**src/rtl/muldiv_pkg.sv**
```systemverilog
// muldiv_pkg: shared op encodings, FSM state codes and width for the mul/div unit
package muldiv_pkg;
   localparam int XLEN = 32;
   localparam logic [2:0] OP_MULT  = 3'b000;
   localparam logic [2:0] OP_MULTU = 3'b001;
   localparam logic [2:0] OP_DIV   = 3'b010;
   localparam logic [2:0] OP_DIVU  = 3'b011;
   localparam logic [2:0] OP_MTHI  = 3'b100;
   localparam logic [2:0] OP_MTLO  = 3'b101;
   localparam logic [1:0] S_IDLE = 2'd0;
   localparam logic [1:0] S_RUN  = 2'd1;
   localparam logic [1:0] S_FIX  = 2'd2;
   function automatic logic [XLEN-1:0] cneg(input logic [XLEN-1:0] v, input logic neg);
      return neg ? -v : v;
   endfunction
endpackage

```
**src/rtl/muldiv_if.sv**
```systemverilog
// muldiv_if: operand/request and HI/LO result bundle between execute control and the mul/div unit
interface muldiv_if;
   import muldiv_pkg::*;
   logic            start;
   logic [2:0]      op;
   logic [XLEN-1:0] a;
   logic [XLEN-1:0] b;
   logic            busy;
   logic            done;
   logic [XLEN-1:0] hi;
   logic [XLEN-1:0] lo;
   modport master(output start, op, a, b, input busy, done, hi, lo);
   modport slave(input start, op, a, b, output busy, done, hi, lo);
endinterface

```
**src/rtl/muldiv_iter_core.sv**
```systemverilog
// muldiv_iter_core: W-step radix-2 shift-add multiply / restoring divide on unsigned magnitudes
module muldiv_iter_core import muldiv_pkg::*; #(
   parameter int W = XLEN
) (
   input  logic           clk,
   input  logic           rst_n,
   input  logic           load,
   input  logic           step,
   input  logic           div,
   input  logic [W-1:0]   ma,
   input  logic [W-1:0]   mb,
   output logic [2*W-1:0] acc,
   output logic           last_step
);
   localparam int CW = $clog2(W);
   logic [CW-1:0] cnt;
   logic [W-1:0]  m;
   logic [W:0]    sum;
   logic [W:0]    trial;
   logic [W-1:0]  diff;
   logic          ge;
   assign last_step = step && cnt == CW'(W-1);
   // one iteration: acc is {product_hi, multiplier} for multiply and {remainder, dividend/quotient} for divide
   always_comb begin
      sum   = {1'b0, acc[2*W-1:W]} + (acc[0] ? {1'b0, m} : {(W+1){1'b0}});
      trial = {acc[2*W-1:W], acc[W-1]};
      ge    = trial >= {1'b0, m};
      diff  = trial[W-1:0] - m;
   end
   // accumulator, divisor/multiplicand and iteration counter
   always_ff @(posedge clk or negedge rst_n) begin
      if (!rst_n) begin
         acc <= '0;
         m   <= '0;
         cnt <= '0;
      end else if (load) begin
         acc <= {{W{1'b0}}, ma};
         m   <= mb;
         cnt <= '0;
      end else if (step) begin
         acc <= div ? {ge ? diff : trial[W-1:0], acc[W-2:0], ge} : {sum, acc[W-1:1]};
         cnt <= cnt + 1'b1;
      end
   end
endmodule

```
**src/rtl/muldiv_unit.sv**
```systemverilog
// muldiv_unit: iterative MULT/MULTU/DIV/DIVU plus MTHI/MTLO into architectural HI/LO
module muldiv_unit import muldiv_pkg::*; (
   input logic     clk,
   input logic     rst_n,
   muldiv_if.slave bus
);
   logic [1:0]        state;
   logic              go, load, sa_in, sb_in, is_div, neg_a, neg_b, bz, last_step;
   logic [XLEN-1:0]   ma, mb, quo, rem;
   logic [2*XLEN-1:0] acc, prod;
   assign go        = bus.start && state == S_IDLE;
   assign load      = go && !bus.op[2];
   assign sa_in     = !bus.op[0] && bus.a[XLEN-1];
   assign sb_in     = !bus.op[0] && bus.b[XLEN-1];
   assign ma        = cneg(bus.a, sa_in);
   assign mb        = cneg(bus.b, sb_in);
   assign prod      = (neg_a ^ neg_b) ? -acc : acc;
   assign quo       = bz ? '1 : cneg(acc[XLEN-1:0], neg_a ^ neg_b);
   assign rem       = cneg(acc[2*XLEN-1:XLEN], neg_a);
   assign bus.busy  = state != S_IDLE;
   muldiv_iter_core #(.W(XLEN)) u_core (
      .clk(clk), .rst_n(rst_n), .load(load), .step(state == S_RUN), .div(is_div),
      .ma(ma), .mb(mb), .acc(acc), .last_step(last_step)
   );
   // IDLE -> RUN on an arithmetic start, RUN -> FIX after the last iteration, FIX -> IDLE
   always_ff @(posedge clk or negedge rst_n) begin
      if (!rst_n) state <= S_IDLE;
      else state <= state == S_IDLE ? (load ? S_RUN : S_IDLE) :
                    state == S_RUN  ? (last_step ? S_FIX : S_RUN) : S_IDLE;
   end
   // capture op kind, operand signs and the divide-by-zero flag when a request is accepted
   always_ff @(posedge clk or negedge rst_n) begin
      if (!rst_n) {is_div, neg_a, neg_b, bz} <= '0;
      else if (load) {is_div, neg_a, neg_b, bz} <= {bus.op[1], sa_in, sb_in, bus.b == '0};
   end
   // HI/LO only change on the fix-up edge or an accepted MTHI/MTLO
   always_ff @(posedge clk or negedge rst_n) begin
      if (!rst_n) begin
         bus.hi   <= '0;
         bus.lo   <= '0;
         bus.done <= 1'b0;
      end else begin
         bus.done <= state == S_FIX;
         if (state == S_FIX) begin
            bus.hi <= is_div ? rem : prod[2*XLEN-1:XLEN];
            bus.lo <= is_div ? quo : prod[XLEN-1:0];
         end else if (go && bus.op == OP_MTHI) bus.hi <= bus.a;
         else if (go && bus.op == OP_MTLO) bus.lo <= bus.a;
      end
   end
endmodule

```
**src/flat_wrapper.sv**
```systemverilog
// flat-port wrapper written by rule: the top's interface ports become plain ports
module muldiv_unit_flat import muldiv_pkg::*;
  (clk, rst_n, bus_start, bus_op, bus_a, bus_b, bus_busy, bus_done, bus_hi, bus_lo);
  muldiv_if bus_i ();
  input logic clk;
  input logic rst_n;
  input wire logic [$bits(bus_i.start)-1:0] bus_start;
  input wire logic [$bits(bus_i.op)-1:0] bus_op;
  input wire logic [$bits(bus_i.a)-1:0] bus_a;
  input wire logic [$bits(bus_i.b)-1:0] bus_b;
  output wire logic [$bits(bus_i.busy)-1:0] bus_busy;
  output wire logic [$bits(bus_i.done)-1:0] bus_done;
  output wire logic [$bits(bus_i.hi)-1:0] bus_hi;
  output wire logic [$bits(bus_i.lo)-1:0] bus_lo;
  assign bus_i.start = bus_start;
  assign bus_i.op = bus_op;
  assign bus_i.a = bus_a;
  assign bus_i.b = bus_b;
  assign bus_busy = bus_i.busy;
  assign bus_done = bus_i.done;
  assign bus_hi = bus_i.hi;
  assign bus_lo = bus_i.lo;
  muldiv_unit u_core (.clk(clk), .rst_n(rst_n), .bus(bus_i));
endmodule
```
**config.mk**
```make
export PLATFORM = ihp-sg13g2
export DESIGN_NAME = muldiv_unit_flat
export DESIGN_NICKNAME = d
export VERILOG_FILES = /design/src/rtl/muldiv_pkg.sv /design/src/rtl/muldiv_if.sv /design/src/rtl/muldiv_iter_core.sv /design/src/rtl/muldiv_unit.sv /design/src/flat_wrapper.sv
export SDC_FILE = /design/constraint.sdc
export NUM_CORES = 1
export LEC_CHECK = 0
export BUFFER_PORTS_ARGS = -buffer_cell sg13g2_buf_2
export CAP_MARGIN = 30
export CELL_PAD_IN_SITES_DETAIL_PLACEMENT = 1
export CELL_PAD_IN_SITES_GLOBAL_PLACEMENT = 2
export CORE_ASPECT_RATIO = 1.5
export CORE_MARGIN = 24
export CORE_UTILIZATION = 39
export CTS_BUF_LIST = sg13g2_buf_2 sg13g2_buf_4 sg13g2_buf_8
export CTS_CLUSTER_SIZE = 7
export DETAILED_ROUTE_END_ITERATION = 10
export GPL_TIMING_DRIVEN = 0
export MAX_ROUTING_LAYER = Metal4
export PLACE_DENSITY_LB_ADDON = 0.1
export SYNTH_ARGS = -nofsm -noshare
export SYNTH_HDL_FRONTEND = slang
export SYNTH_SLANG_ARGS = --single-unit
```
**constraint.sdc**
```tcl
create_clock -name clk -period 3.7 [get_ports clk]
set_input_delay 0.74 -clock clk [delete_from_list [all_inputs] [get_ports clk]]
set_output_delay 0.74 -clock clk [all_outputs]
set_load 0.01 [all_outputs]
```
=== After elaboration in Yosys (flattened, before gate mapping) ===
Cells that the tools add are included.

* Bits in registers: 172
* Bits of input ports: 70
* Output and inout bits: 66
* Word-level logic and storage cells: 67

* Add/subtract/negate cells: 8
* Magnitude comparators: 1
* Equality and inequality tests: 6
* Mux-type cells: 24
* Bitwise operators: 1
* Reductions and logical operators: 16

{| class="wikitable"
|+ Operator list
! operator !! number
|-
| 32-bit two-way mux || 14
|-
| 64-bit two-way mux || 4
|-
| 32-bit negation || 4
|-
| 64-bit negation || 1
|-
| 32-bit by 32-bit adder with 33-bit output || 1
|-
| 33-bit by 32-bit greater-or-equal comparator with 1-bit output || 1
|-
| 32-bit logical NOT || 1
|-
| 32-bit subtractor || 1
|-
| 5-bit two-way mux || 2
|-
| 2-bit nonzero test || 4
|-
| 1-bit logical AND || 7
|-
| 3-bit == test (second input constant) || 2
|-
| 2-bit two-way mux || 3
|-
| 5-bit by 1-bit adder with 5-bit output (second input constant) || 1
|-
| 5-bit == test (second input constant) || 1
|-
| 2-bit by 1-bit == test with 1-bit output (second input constant) || 1
|-
| 2-bit == test (second input constant) || 1
|-
| 1-bit logical NOT || 2
|-
| 2-bit logical NOT || 1
|-
| 2-bit by 1-bit != test with 1-bit output (second input constant) || 1
|-
| 2-bit AND reduction || 1
|-
| 1-bit two-way mux || 1
|-
| 1-bit bitwise XOR || 1
|}

=== Logic depth before layout (Yosys ltp) ===
Gate-level depths: netlist of run 1.

* Depth after elaboration: 6
* Mapped depth: 21
* Gate-level depth less buffers: 14

=== Cells and area by module ===
From an unflattened synthesis of run 1, not the netlist that was laid out.

* Cell total of the unflattened synthesis: 2223
* Area, all modules: 28799.5 µm²

{| class="wikitable"
|+ By module, submodules not included
! module !! times used !! cells each !! area an instance (µm²) !! seq. area each (µm²)
|-
| muldiv_iter_core || 1 || 1387 || 17440.8 || 4947.9
|-
| muldiv_unit || 1 || 836 || 11358.7 || 3478.2
|}

=== Worst setup path after synthesis of run 1 ===
Ideal clock, no wire load.

* Path type: input-to-reg
* Start: in bus_b[1]
* End: reg u_core.u_core.m[30]
* Data arrival time: 2894 ps
* Data required time: 3574 ps
* Setup slack: 680 ps
* Cell stages on the path: 19
* Buffers on the path: 5
* Path through: buf_2 > or4_1 > buf_2 > nor4_2 > nand4_1 > nor4_2 > nand2b_2 > or4_1 > or2_1 > buf_2 > nor4_2 > nand2b_1 > or2_1 > buf_2 > or4_1 > buf_2 > o21ai_1 > xor2_1 > o21ai_1

* Cells in the longest elaborated chain, start to end: 2

{| class="wikitable"
|+ RTL lines
! item !! RTL line !! source
|-
| from (decl) || flat_wrapper.sv:10 || <nowiki>input wire logic [$bits(bus_i.b)-1:0] bus_b;</nowiki>
|-
| 32-bit negation || muldiv_pkg.sv:14 || <nowiki>return neg ? -v : v;</nowiki>
|-
| 32-bit two-way mux || muldiv_pkg.sv:14 ||
|-
| to (signal assigned) || muldiv_iter_core.sv:38 || <nowiki>m <= mb;</nowiki>
|-
| to (decl) || muldiv_iter_core.sv:17 || <nowiki>logic [W-1:0] m;</nowiki>
|}

No other way between the ends.
A chain may end at the register's enable or synchronous reset.

=== Final worst setup path of run 1 ===
* Start: reg u_core.u_core.acc[1]
* End: reg u_core.bus.hi[29] (netlist name)

* Cells in the longest elaborated chain, start to end: 4

{| class="wikitable"
|+ RTL lines
! item !! RTL line !! source
|-
| from (decl) || muldiv_iter_core.sv:12 || <nowiki>output logic [2*W-1:0] acc,</nowiki>
|-
| from (signal assigned) || muldiv_iter_core.sv:37 || <nowiki>acc <= {{W{1'b0}}, ma};</nowiki>
|-
| from (signal assigned) || muldiv_iter_core.sv:41 || <nowiki>acc <= div ? {ge ? diff : trial[W-1:0], acc[W-2:0], ge} : {sum, acc[W-1:1]};</nowiki>
|-
| 64-bit negation || muldiv_unit.sv:17 || <nowiki>assign prod = (neg_a ^ neg_b) ? -acc : acc;</nowiki>
|-
| 64-bit two-way mux || muldiv_unit.sv:17 ||
|-
| 32-bit two-way mux || muldiv_unit.sv:45 || <nowiki>bus.hi <= is_div ? rem : prod[2*XLEN-1:XLEN];</nowiki>
|-
| 32-bit two-way mux || muldiv_unit.sv:44 || <nowiki>if (state == S_FIX) begin</nowiki>
|}

No other way between the ends.

==> results by group, run 1 <==
Floorplan
  – Die area: around 100,000 um2
  – Starting Density: around two fifths
  – TAP cells: 0
  – Core area: 72,600 um2
  – Die X: 269 um
  – I/O Pins: between 100 and 150
  – Die height: between 300 and 400 um
  – Site row count: 87

Worst setup path
  – Cell repeated most along the worst path: buf_2
  – CP Cell Sequence: buf_4 -> nor4_2 -> and4_1 -> buf_2 -> nand4_1 -> buf_2 -> nor4_2 -> nand3b_1 -> buf_2 -> or3_1 -> buf_2 -> or4_1 -> nor2_2 -> or3_1 -> buf_8 -> buf_1 -> and2_1 -> buf_2 -> nand2_2 -> o21ai_1 -> xnor2_1 -> a21oi_1
  – Critical path arrival: between 3 and 4 ns
  – Required time of the critical path: 3.89 ns
  – Max FO, Critical Path: 8
  – Slowest stage delay, CP: between 0.2 and 0.3 ns
  – Crit Path Category: reg -> reg
  – Worst path bufs/invs: 8
  – Cell family with most CP delay: simple AND/OR/NAND/NOR gates
  – Endpoint class of the critical path: flip-flop
  – CP startpoint kind: flip-flop
  – Crit-path slowest cell: or4_1

Pwr
  – VDD IR-drop max: ~10 mV
  – PD cells: between 400 and 500 nW/um2
  – Combinational share of power: between 60% and 70%
  – Cell Int Power: roughly 8.0 mW
  – Sw power: slightly above 6 mW
  – Clk network pwr share: a little under an eighth
  – Sw Ratio: about 43%
  – Leakage power: about 2400 nW
  – Sequential share of power: 27.8%

Synth
  – Synth area leaders: dfrbpq_1, o21ai_1, xnor2_1
  – Post-Syn Area: roughly 29,000 um2
  – Mean post-synth cell area: roughly 13 um2
  – Syn Inst Count: 2,233
  – Synth warnings: 1
  – Post-synthesis sequential area ratio: about 29%
  – Top cell type's share of synthesized area: about 29%
  – Most used DFF post-synth: dfrbpq_1
  – Complex-gate fraction of the synthesized area: just under 20%
  – Post-synth top cells: o21ai_1, nand2_1, buf_1, dfrbpq_1, nor2_1
  – Simple-gate portion of the synthesized area: 25.3%
  – Synth Register Bits: approximately 170
  – XOR/XNOR Fraction of Synth Area: about an eighth
  – Mux contribution to synthesized area: approximately 2.7%
  – Largest family of logic cells by synthesized area: simple AND/OR/NAND/NOR gates
  – Mapped Nets: roughly 2,300
  – Synth unique cells: 36
  – Synth area leader: dfrbpq_1
  – Count leader, synth: o21ai_1

STA
  – Fin worst setup slack: between 0.15 and 0.2 ns
  – Max-fanout violation count: 1
  – Max Transition Viols Final: 0
  – Worst-Margin Slew: 0.454 ns
  – Slew headroom: about four fifths
  – Final Cycle Share: a little over nine tenths
  – Endpoints failing setup: 0
  – Hold Slack: 0.336 ns
  – Final hold viol count: 0
  – Tmin final: about 3.5 ns
  – RSZ-0062 raised after global routing: no
  – Worst-case clock skew: between 0.01 and 0.015 ns
  – Setup_tns: 0 ns
  – Peak Freq: 285 MHz

Run status
  – Violated checks: max-fanout violations
  – Status: finished with violations

Clock network
  – Worst-Skew Late Latency: between 0.3 and 0.4 ns
  – CTS Sinks: 172
  – Root Buffer: buf_8
  – CTS Buf Count: between 40 and 50
  – Hold buffers post-CTS: 0
  – CTS max path bufs: 3
  – Htree depth: 5
  – CTS tree: done
  – Clk pin slew, worst setup/hold paths: 0.03 ns

Cells and area
  – Filler cells: 5,473
  – Total Nets Final: approximately 2,600
  – Area growth from synthesis to layout: 12.2%
  – Ant. Diodes: 0
  – Reg area: approximately 8400 um2
  – Multi-input logic area: 17,100 um2
  – Share of layout cells above drive strength 1: between 10% and 20%

Global route
  – GRT Util Overall: 16.9%
  – Vias in the first global route: roughly 17,000
  – Largest net degree at the start of global routing: 17
  – Initial antenna violation count: 0
  – First-pass GRT wire length: 138,000 um
  – Overflow after GRT: 0

Detailed routing
  – Post-DR wirelength/cell: between 30 and 40 um
  – WL Metal3: 36,600 um
  – Metal4 WL: 6370 um
  – DR iter-0 viols: around 1,200
  – Post-DRT Antenna Nets: 0
  – Drt pass-1 iters: 4
  – Wl on Metal2: approximately 53,000 um
  – Drt via density: 6.70
  – Via count: roughly 17,000
  – DRT Wirelength: between 90,000 and 100,000 um
  – Drt drc: 0

Placed design
  – Post-DP HPWL: around 81,000 um
  – Port-buffer cells: ~100
  – Place WS: -0.0910 ns
  – Gpl congestion: ~0.65

Worst hold path
  – Worst min-delay path category: reg -> reg

Flow run
  – MaxCap Viol Count: 0
## sequential cells by signal, summed over array words and instances (netlist names)
register,count
u_core.u_core.cnt,5
u_core.is_div,1
u_core.bus.done,1
u_core.bus.lo,32
u_core.neg_a,1
u_core.neg_b,1
u_core.bus.hi,32
u_core.u_core.acc,64
u_core.state,2
u_core.bz,1
u_core.u_core.m,32
## worst min-delay path, cell delays in order, from the launching register on
cell      delay, ns
dfrbpq_1       0.18
a21oi_1        0.07
a22oi_1        0.05
## cell usage in the layout (no fill, tap or decap), types with 43 or more instances in the layout
master      n
a21oi_1   127
a22oi_1    81
buf_1     392
buf_2     155
buf_8      58
dfrbpq_1  172
inv_1      92
mux2_1     43
nand2_1   277
nand2b_1   76
nand3_1    45
nor2_1    166
nor2b_1    52
nor3_1     44
o21ai_1   305
xnor2_1   160
xor2_1     76
## what timing repair did
action                     CTS  global route
setup endpoints to repair   12            25
setup buffers                1             5
resized for setup            2             3
hold endpoints to repair     0             0
pin swaps                    2             2
## power by group through the flow
stage	logic, mW	clock network (mW)	registers [mW]
final	8.55	1.62	3.92
after CTS	8.47	1.63	3.93
after floorplan	5.62	0	3.95
after detailed placement	8.41	0	3.95
after global placement	7.86	0	3.95
after global routing	9.39	1.71	3.97
## stage by stage
step	util (%)	power (mW)	instance area, um2	std cells
finish	44.2	14.1	32100	2580
global route	44.2	15.1	32100	2580
CTS	44.1	14.0	32000	2575
detailed placement	42.4	12.4	30800	2513
global placement	40.6	11.8	29500	2336
floorplan	-	9.57	28600	2233
## cells by family (layout without fill, tap and decap cells)
group / Yosys count / in the layout
AOI/OAI and AO/OA: 574 / 574
xor gates and xnor gates: 236 / 236
muxes: 43 / 43
DFF: 172 / 172
buffers and inverters: 378 / 725
and+or+nand+nor: 830 / 830
## final cells by class
| type | instances | area share [%] |
|---|---|---|
| Timing Repair Buffer | 286 | 7.10 |
| Buffer | 298 | 8.19 |
| Multi-Input combinational cell | 1683 | 53.3 |
| Inverter | 80 | 1.36 |
| Clock buffer | 49 | 3.60 |
| Clock inverter | 12 | 0.204 |
| Sequential cell | 172 | 26.3 |
## worst paths after layout
path / start / endpoint / slack, ns / depth (start not counted)
worst max-delay path: u_core.u_core.acc[1]$_DFFE_PN0P_ / u_core.bus.hi[29]$_DFFE_PN0P_ / 0.19 / 22
max in group asynchronous: rst_n / u_core.u_core.m[30]$_DFFE_PN0P_ / 1.79 / 6
min in group asynchronous: rst_n / u_core.bus.hi[16]$_DFFE_PN0P_ / 1.06 / 3
worst min-delay path: u_core.bus.lo[11]$_DFFE_PN0P_ / u_core.bus.lo[11]$_DFFE_PN0P_ / 0.34 / 2
worst min register to register: u_core.bus.lo[11]$_DFFE_PN0P_ / u_core.bus.lo[11]$_DFFE_PN0P_ / 0.34 / 2
worst max register to register: u_core.u_core.acc[1]$_DFFE_PN0P_ / u_core.bus.hi[29]$_DFFE_PN0P_ / 0.19 / 22
## metal layers
metal   global-route usage [%]  part of all wire, %
Metal4                    1.06                  6.6
Metal3                    16.2                   38
Metal5                       -                    0
Metal2                    33.5                   55
Power figures use the tool's default switching activity.
==> inputs of run 2 (changes only) <==
MAX_ROUTING_LAYER = not set   (was Metal4)
PLACE_DENSITY_LB_ADDON = 0.08   (was 0.1)
RECOVER_POWER = 100   (was not set)
==> run 2 against run 1 <==
Compared with the run above: the flow still finishes with violations (max-fanout violations); worst setup slack improved by 0.035 ns; sequential share of layout area increased by 0.14 points; power decreased by 0.55%; die area unchanged; clock power about the same; clock skew decreased by 0.0016 ns; clock-buffer cell count unchanged; routed wire length increased by 0.65%; critical path depth unchanged; non-clock buffer count decreased by 1; fmax increased by 1.0%; critical endpoint is now u_core.bus.hi[28]$_DFFE_PN0P_; largest cell class unchanged.
==> results by group, run 2 (synthesized netlist as in run 1, its figures left out) <==
Run status
  – Status: finished with violations
  – Violated checks: max-fanout violations

Detailed routing
  – Via count: 17,300
  – Wl on Metal2: between 50,000 and 60,000 um
  – Drt drc: 0
  – Post-DR wirelength/cell: between 30 and 40 um
  – Post-DRT Antenna Nets: 0
  – DR iter-0 viols: ~1,200
  – Drt via density: about 6.7
  – Metal4 WL: just under 8000 um
  – WL Metal3: around 37,000 um
  – Drt pass-1 iters: 6
  – DRT Wirelength: roughly 97,000 um

Global route
  – Metal2 Usage GRT: about a third
  – Overflow after GRT: 0
  – Metal4 usage: under 10%
  – GR Layer Usage Metal3: about 16%
  – Largest net degree at the start of global routing: 17
  – Most used routing layer: Metal2
  – Initial antenna violation count: 0
  – First-pass GRT wire length: 138,000 um
  – Vias in the first global route: about 17,000
  – GRT Util Overall: 12.3%

Worst setup path
  – CP Cell Sequence: buf_4 -> nor4_2 -> and4_1 -> buf_2 -> nand4_1 -> buf_2 -> nor4_2 -> nand3b_1 -> buf_2 -> or3_1 -> buf_2 -> or4_1 -> nor2_2 -> or3_1 -> buf_8 -> buf_1 -> and2_1 -> buf_2 -> nand2_2 -> o21ai_1 -> xnor2_1 -> a21oi_1
  – Cell repeated most along the worst path: buf_2
  – R2R depth: 22
  – CP startpoint kind: flip-flop
  – Crit-path slowest cell: nor4_2
  – Crit Path Category: reg -> reg
  – Critical path arrival: about 3.7 ns
  – Slowest stage delay, CP: 0.25 ns
  – CP Depth: 22
  – Required time of the critical path: 3.90 ns
  – Endpoint class of the critical path: flip-flop
  – Worst path bufs/invs: 8
  – Cell family with most CP delay: simple AND/OR/NAND/NOR gates
  – Max FO, Critical Path: 8

Floorplan
  – Starting Density: around 39%
  – TAP cells: 0
  – Die area: around 100,000 um2
  – Core area: 72,600 um2
  – Site row count: 87
  – Die X: between 200 and 300 um
  – Die height: around 380 um
  – I/O Pins: 136

STA
  – Fin worst setup slack: about 0.23 ns
  – Max-fanout violation count: 1
  – RSZ-0062 raised after global routing: no
  – Worst-Margin Slew: roughly 0.66 ns
  – Slew headroom: 73.7%
  – Final hold viol count: 0
  – Endpoints failing setup: 0
  – Hold Slack: 0.340 ns
  – Final Cycle Share: a little over nine tenths
  – Peak Freq: around 290 MHz
  – Max Transition Viols Final: 0
  – Tmin final: between 3 and 4 ns
  – Worst-case clock skew: 0.00947 ns

Clock network
  – Clk pin slew, worst setup/hold paths: 0.03 ns
  – Hold buffers post-CTS: 0
  – CTS Buf Count: slightly below 50
  – Htree depth: 5
  – Root Buffer: buf_8
  – CTS Sinks: 172
  – CTS max path bufs: 3
  – Worst-Skew Late Latency: 0.33 ns
  – CTS tree: done

Worst hold path
  – Hold depth: 2
  – Worst min-delay path category: reg -> reg

Flow run
  – MaxCap Viol Count: 0

Cells and area
  – Most common cell after layout, fill and taps aside: buf_1
  – Total Nets Final: roughly 2,600
  – Final Cell Area: 31,900 um2
  – Share of layout cells above drive strength 1: under 10%
  – Most flop-heavy register: u_core.u_core.acc
  – Max reg flops: 64
  – Ant. Diodes: 0
  – Area growth from synthesis to layout: 11.6%
  – Most frequent cells in the layout: buf_1, o21ai_1, nand2_1, dfrbpq_1, nor2_1

Placed design
  – Post-DP HPWL: around 81,000 um
  – Post-DP Area: 30,800 um2
  – Place WS: -0.0824 ns
  – Gpl congestion: a little over 0.5
  – Port-buffer cells: about 100

Pwr
  – VDD IR-drop max: ~19 mV
  – Leakage power: ~2400 nW
  – PD cells: between 400 and 500 nW/um2
-- run 2: power by group --
group	internal [mW]	switching, mW
combinational	3.25	5.22
sequential	3.70	0.216
clock	0.981	0.641
-- run 2: area by class of cell --
| cell class | count | area [um2] |
|---|---|---|
| plain buffers | 298 | 2610 |
| clock buffers | 49 | 1160 |
| clock inverters | 12 | 65.3 |
| fillers | 5478 | 40700 |
| inverters | 80 | 435 |
| multi-input cells | 1683 | 17100 |
| flip-flops and latches | 172 | 8430 |
| repair buffers | 285 | 2150 |
-- run 2: metrics by stage --
step | util [%] | setup TNS, ns | cells | total power, mW
2_1_floorplan | - | 0 | 2233 | 9.57
3_5_place_dp | 42.4 | -0.350 | 2514 | 12.4
5_1_grt | 43.9 | 0 | 2579 | 15.0
4_1_cts | 44.1 | 0 | 2576 | 14.1
3_3_place_gp | 40.6 | 0 | 2336 | 11.8
6_report | 43.9 | 0 | 2579 | 14.0
-- run 2: worst register-to-register path: stages, from the launching register on --
cell,delay [ns]
dfrbpq_1,0.17
buf_4,0.10
nor4_2,0.23
and4_1,0.20
buf_2,0.10
nand4_1,0.13
buf_2,0.14
nor4_2,0.25
nand3b_1,0.19
buf_2,0.13
or3_1,0.15
buf_2,0.10
or4_1,0.24
nor2_2,0.12
or3_1,0.13
buf_8,0.08
buf_1,0.21
and2_1,0.14
buf_2,0.10
nand2_2,0.10
o21ai_1,0.14
xnor2_1,0.12
a21oi_1,0.08
-- run 2: timing repair --
item	CTS	global route
setup buffers	1	3
setup endpoints to repair	11	26
gates cloned	0	0
resized for setup	2	5
pin swaps	2	2
-- run 2: path summary, 6_finish.rpt --
check / slack (ns) / to / start
worst min-delay path: 0.34 / u_core.bus.lo[6]$_DFFE_PN0P_ / u_core.bus.lo[6]$_DFFE_PN0P_
min in group asynchronous: 1.16 / u_core.bus.hi[16]$_DFFE_PN0P_ / rst_n
worst min register to register: 0.34 / u_core.bus.lo[6]$_DFFE_PN0P_ / u_core.bus.lo[6]$_DFFE_PN0P_
worst max-delay path: 0.23 / u_core.bus.hi[28]$_DFFE_PN0P_ / u_core.u_core.acc[1]$_DFFE_PN0P_
worst max register to register: 0.23 / u_core.bus.hi[28]$_DFFE_PN0P_ / u_core.u_core.acc[1]$_DFFE_PN0P_
max in group asynchronous: 1.78 / u_core.u_core.m[10]$_DFFE_PN0P_ / rst_n
-- run 2: per-layer routing --
layer	up-vias	part of all wire [%]
Metal3	637	38
Metal4	4	8.1
Metal1	8324	-
Metal5	-	0.020
Metal2	8315	54
==> inputs of run 3 (changes only) <==
CAP_MARGIN = 20   (was 30)
CORE_UTILIZATION = 36   (was 39)
clock period = 3.1 ns   (was 3.7 ns; I/O delays follow)
==> run 3 against run 2 <==
Compared with the run above: sequential share of layout area shrank 0.86 points; clock-buffer cell count unchanged; global-route usage shrank 0.50 points; the run still ends with max-fanout violations unresolved; cell count rose by 2.6%; via count is 1.9% higher; power is 25% higher; sequential cell count did not move; worst setup slack worse by 0.22 ns; critical path depth shrank 6; first-iteration DRC count fell by 1.3%; combinational power increased by 29%; largest cell class unchanged.
==> results by group, run 3 (synthesized netlist as in run 1, its figures left out) <==
Run status
  – Violated checks: max-fanout violations
  – Status: finished with violations

Floorplan
  – Starting Density: a little over a third
  – Die area: 109,000 um2
  – Core area: 78,200 um2
  – I/O Pins: about 140
  – Die height: roughly 390 um
  – Site row count: 90
  – TAP cells: 0
  – Die X: between 200 and 300 um

Clock network
  – Root Buffer: buf_8
  – Worst-Skew Late Latency: roughly 0.33 ns
  – Clk pin slew, worst setup/hold paths: about 0.030 ns
  – CTS Buf Count: 49
  – Htree depth: 5
  – Hold buffers post-CTS: 0
  – CTS Sinks: 172
  – CTS max path bufs: 3
  – CTS tree: done

Global route
  – Most used routing layer: Metal2
  – Overflow after GRT: 0
  – GR Layer Usage Metal3: between 10% and 20%
  – Metal4 usage: less than 1%
  – Vias in the first global route: ~17,000
  – GRT Util Overall: between 10% and 20%
  – Initial antenna violation count: 0
  – First-pass GRT wire length: 142,000 um
  – Largest net degree at the start of global routing: 17
  – Metal2 Usage GRT: 32.1%

Worst hold path
  – Worst min-delay path category: reg -> reg
  – Critical hold path startpoint: u_core.bus.lo[6]$_DFFE_PN0P_

Detailed routing
  – Drt via density: ~6.6
  – Via count: around 18,000
  – Post-DRT Antenna Nets: 0
  – Drt pass-1 iters: 5
  – Metal4 WL: 5470 um
  – DRT Wirelength: 99,900 um
  – Wl on Metal2: between 50,000 and 60,000 um
  – WL Metal3: slightly below 40,000 um
  – Post-DR wirelength/cell: 37.7 um
  – Drt drc: 0
  – DR iter-0 viols: 1,182

Cells and area
  – Area growth from synthesis to layout: 15.5%
  – Ant. Diodes: 0
  – Total Nets Final: ~2,700
  – Share of layout cells above drive strength 1: a little under a tenth
  – Most frequent cells in the layout: buf_1, o21ai_1, nand2_1, dfrbpq_1, nor2_1
  – Most common cell after layout, fill and taps aside: buf_1
  – Max reg flops: 64
  – Most flop-heavy register: u_core.u_core.acc

Pwr
  – Leakage power: approximately 2700 nW
  – VDD IR-drop max: ~9 mV
  – PD cells: ~530 nW/um2

STA
  – Worst-Margin Slew: 0.429 ns
  – Setup_tns: 0 ns
  – Final Cycle Share: about 100%
  – Endpoints failing setup: 0
  – Fin worst setup slack: around 0.009 ns
  – Final hold viol count: 0
  – Tmin final: 3.09 ns
  – Slew headroom: between 80 and 90%
  – RSZ-0062 raised after global routing: yes
  – Worst-case clock skew: 0.0150 ns
  – Peak Freq: between 300 and 400 MHz
  – Max Transition Viols Final: 0
  – Max-fanout violation count: 1

Worst setup path
  – Endpoint class of the critical path: flip-flop
  – RR Startpoint: u_core.u_core.acc[41]$_DFFE_PN0P_
  – CP startpoint kind: input pin
  – Crit Path Category: in -> reg
  – Required time of the critical path: 3.29 ns
  – Max FO, Critical Path: 5
  – Critical path arrival: about 3.3 ns
  – Setup crit start: bus_b[0]

Placed design
  – Gpl congestion: just over 0.5
  – Post-DP HPWL: about 83,000 um
  – Port-buffer cells: 103
  – Place WS: -0.751 ns

Flow run
  – MaxCap Viol Count: 0
[run 3: cell types whose count changed in the layout (fill, tap and decap cells not counted), moves of 6 or more]
cell / delta
buf_16: +6
buf_8: +12
buf_1: +35
buf_2: +11
[run 3: final cells by class]
cell class	count	area, um2
timing repair buffer	365	3050
buffer	286	2670
inverter	80	441
sequential	172	8430
clock buffer	49	1160
multi-input combinational	1683	17200
fill	5911	45200
clock inverter	12	65.3
[run 3: power by group]
part | total (mW) | internal (mW) | switching, mW
Sequential | 4.69 | 4.42 | 0.266
Clock | 1.95 | 1.17 | 0.779
Combinational | 10.9 | 4.42 | 6.44
Total | 17.5 | 10.0 | 7.49
[run 3: path summary, 6_finish.rpt]
| kind | endpoint | slack [ns] | cells after the start |
|---|---|---|---|
| worst max-delay path | u_core.u_core.m[30]$_DFFE_PN0P_ | 0.009 | 16 |
| worst min-delay path | u_core.bus.lo[6]$_DFFE_PN0P_ | 0.34 | 2 |
| worst max register to register | u_core.u_core.acc[55]$_DFFE_PN0P_ | 0.07 | 21 |
| worst min register to register | u_core.bus.lo[6]$_DFFE_PN0P_ | 0.34 | 2 |
| max in group asynchronous | u_core.u_core.acc[47]$_DFFE_PN0P_ | 1.33 | 5 |
| min in group asynchronous | u_core.u_core.acc[8]$_DFFE_PN0P_ | 1.00 | 3 |
[run 3: worst max-delay path, stage by stage]
cell      delay, ns
buf_4          0.08
or4_1          0.22
nor4_2         0.17
nand4_1        0.13
buf_1          0.12
nor4_1         0.26
nand2b_2       0.12
or4_1          0.22
or2_2          0.17
nor4_2         0.16
nand2b_1       0.10
or2_1          0.15
or4_1          0.24
o21ai_1        0.13
xor2_1         0.26
o21ai_1        0.12
[run 3: metal layers]
| layer | up-vias | part of all wire (%) |
|---|---|---|
| Metal1 | 8443 | - |
| Metal4 | 7 | 5.5 |
| Metal2 | 8595 | 56 |
| Metal3 | 557 | 39 |
| Metal5 | - | 0.11 |
[run 3: repair_timing]
action,CTS,global route
setup buffers,25,60
resized for setup,41,65
setup endpoints to repair,58,50
pin swaps,28,52
[run 3: stage by stage]
step / power (mW) / hold slack, ns / utilization [%] / cell area [um2] / instances
global route: 18.7 / 0.342 / 42.2 / 33000 / 2647
global placement: 14.2 / 0.323 / 37.7 / 29500 / 2336
CTS: 17.1 / 0.337 / 41.4 / 32300 / 2597
detailed placement: 14.8 / 0.324 / 39.4 / 30800 / 2513
finish: 17.5 / 0.336 / 42.2 / 33000 / 2647
floorplan: 11.4 / 0.294 / - / 28600 / 2233
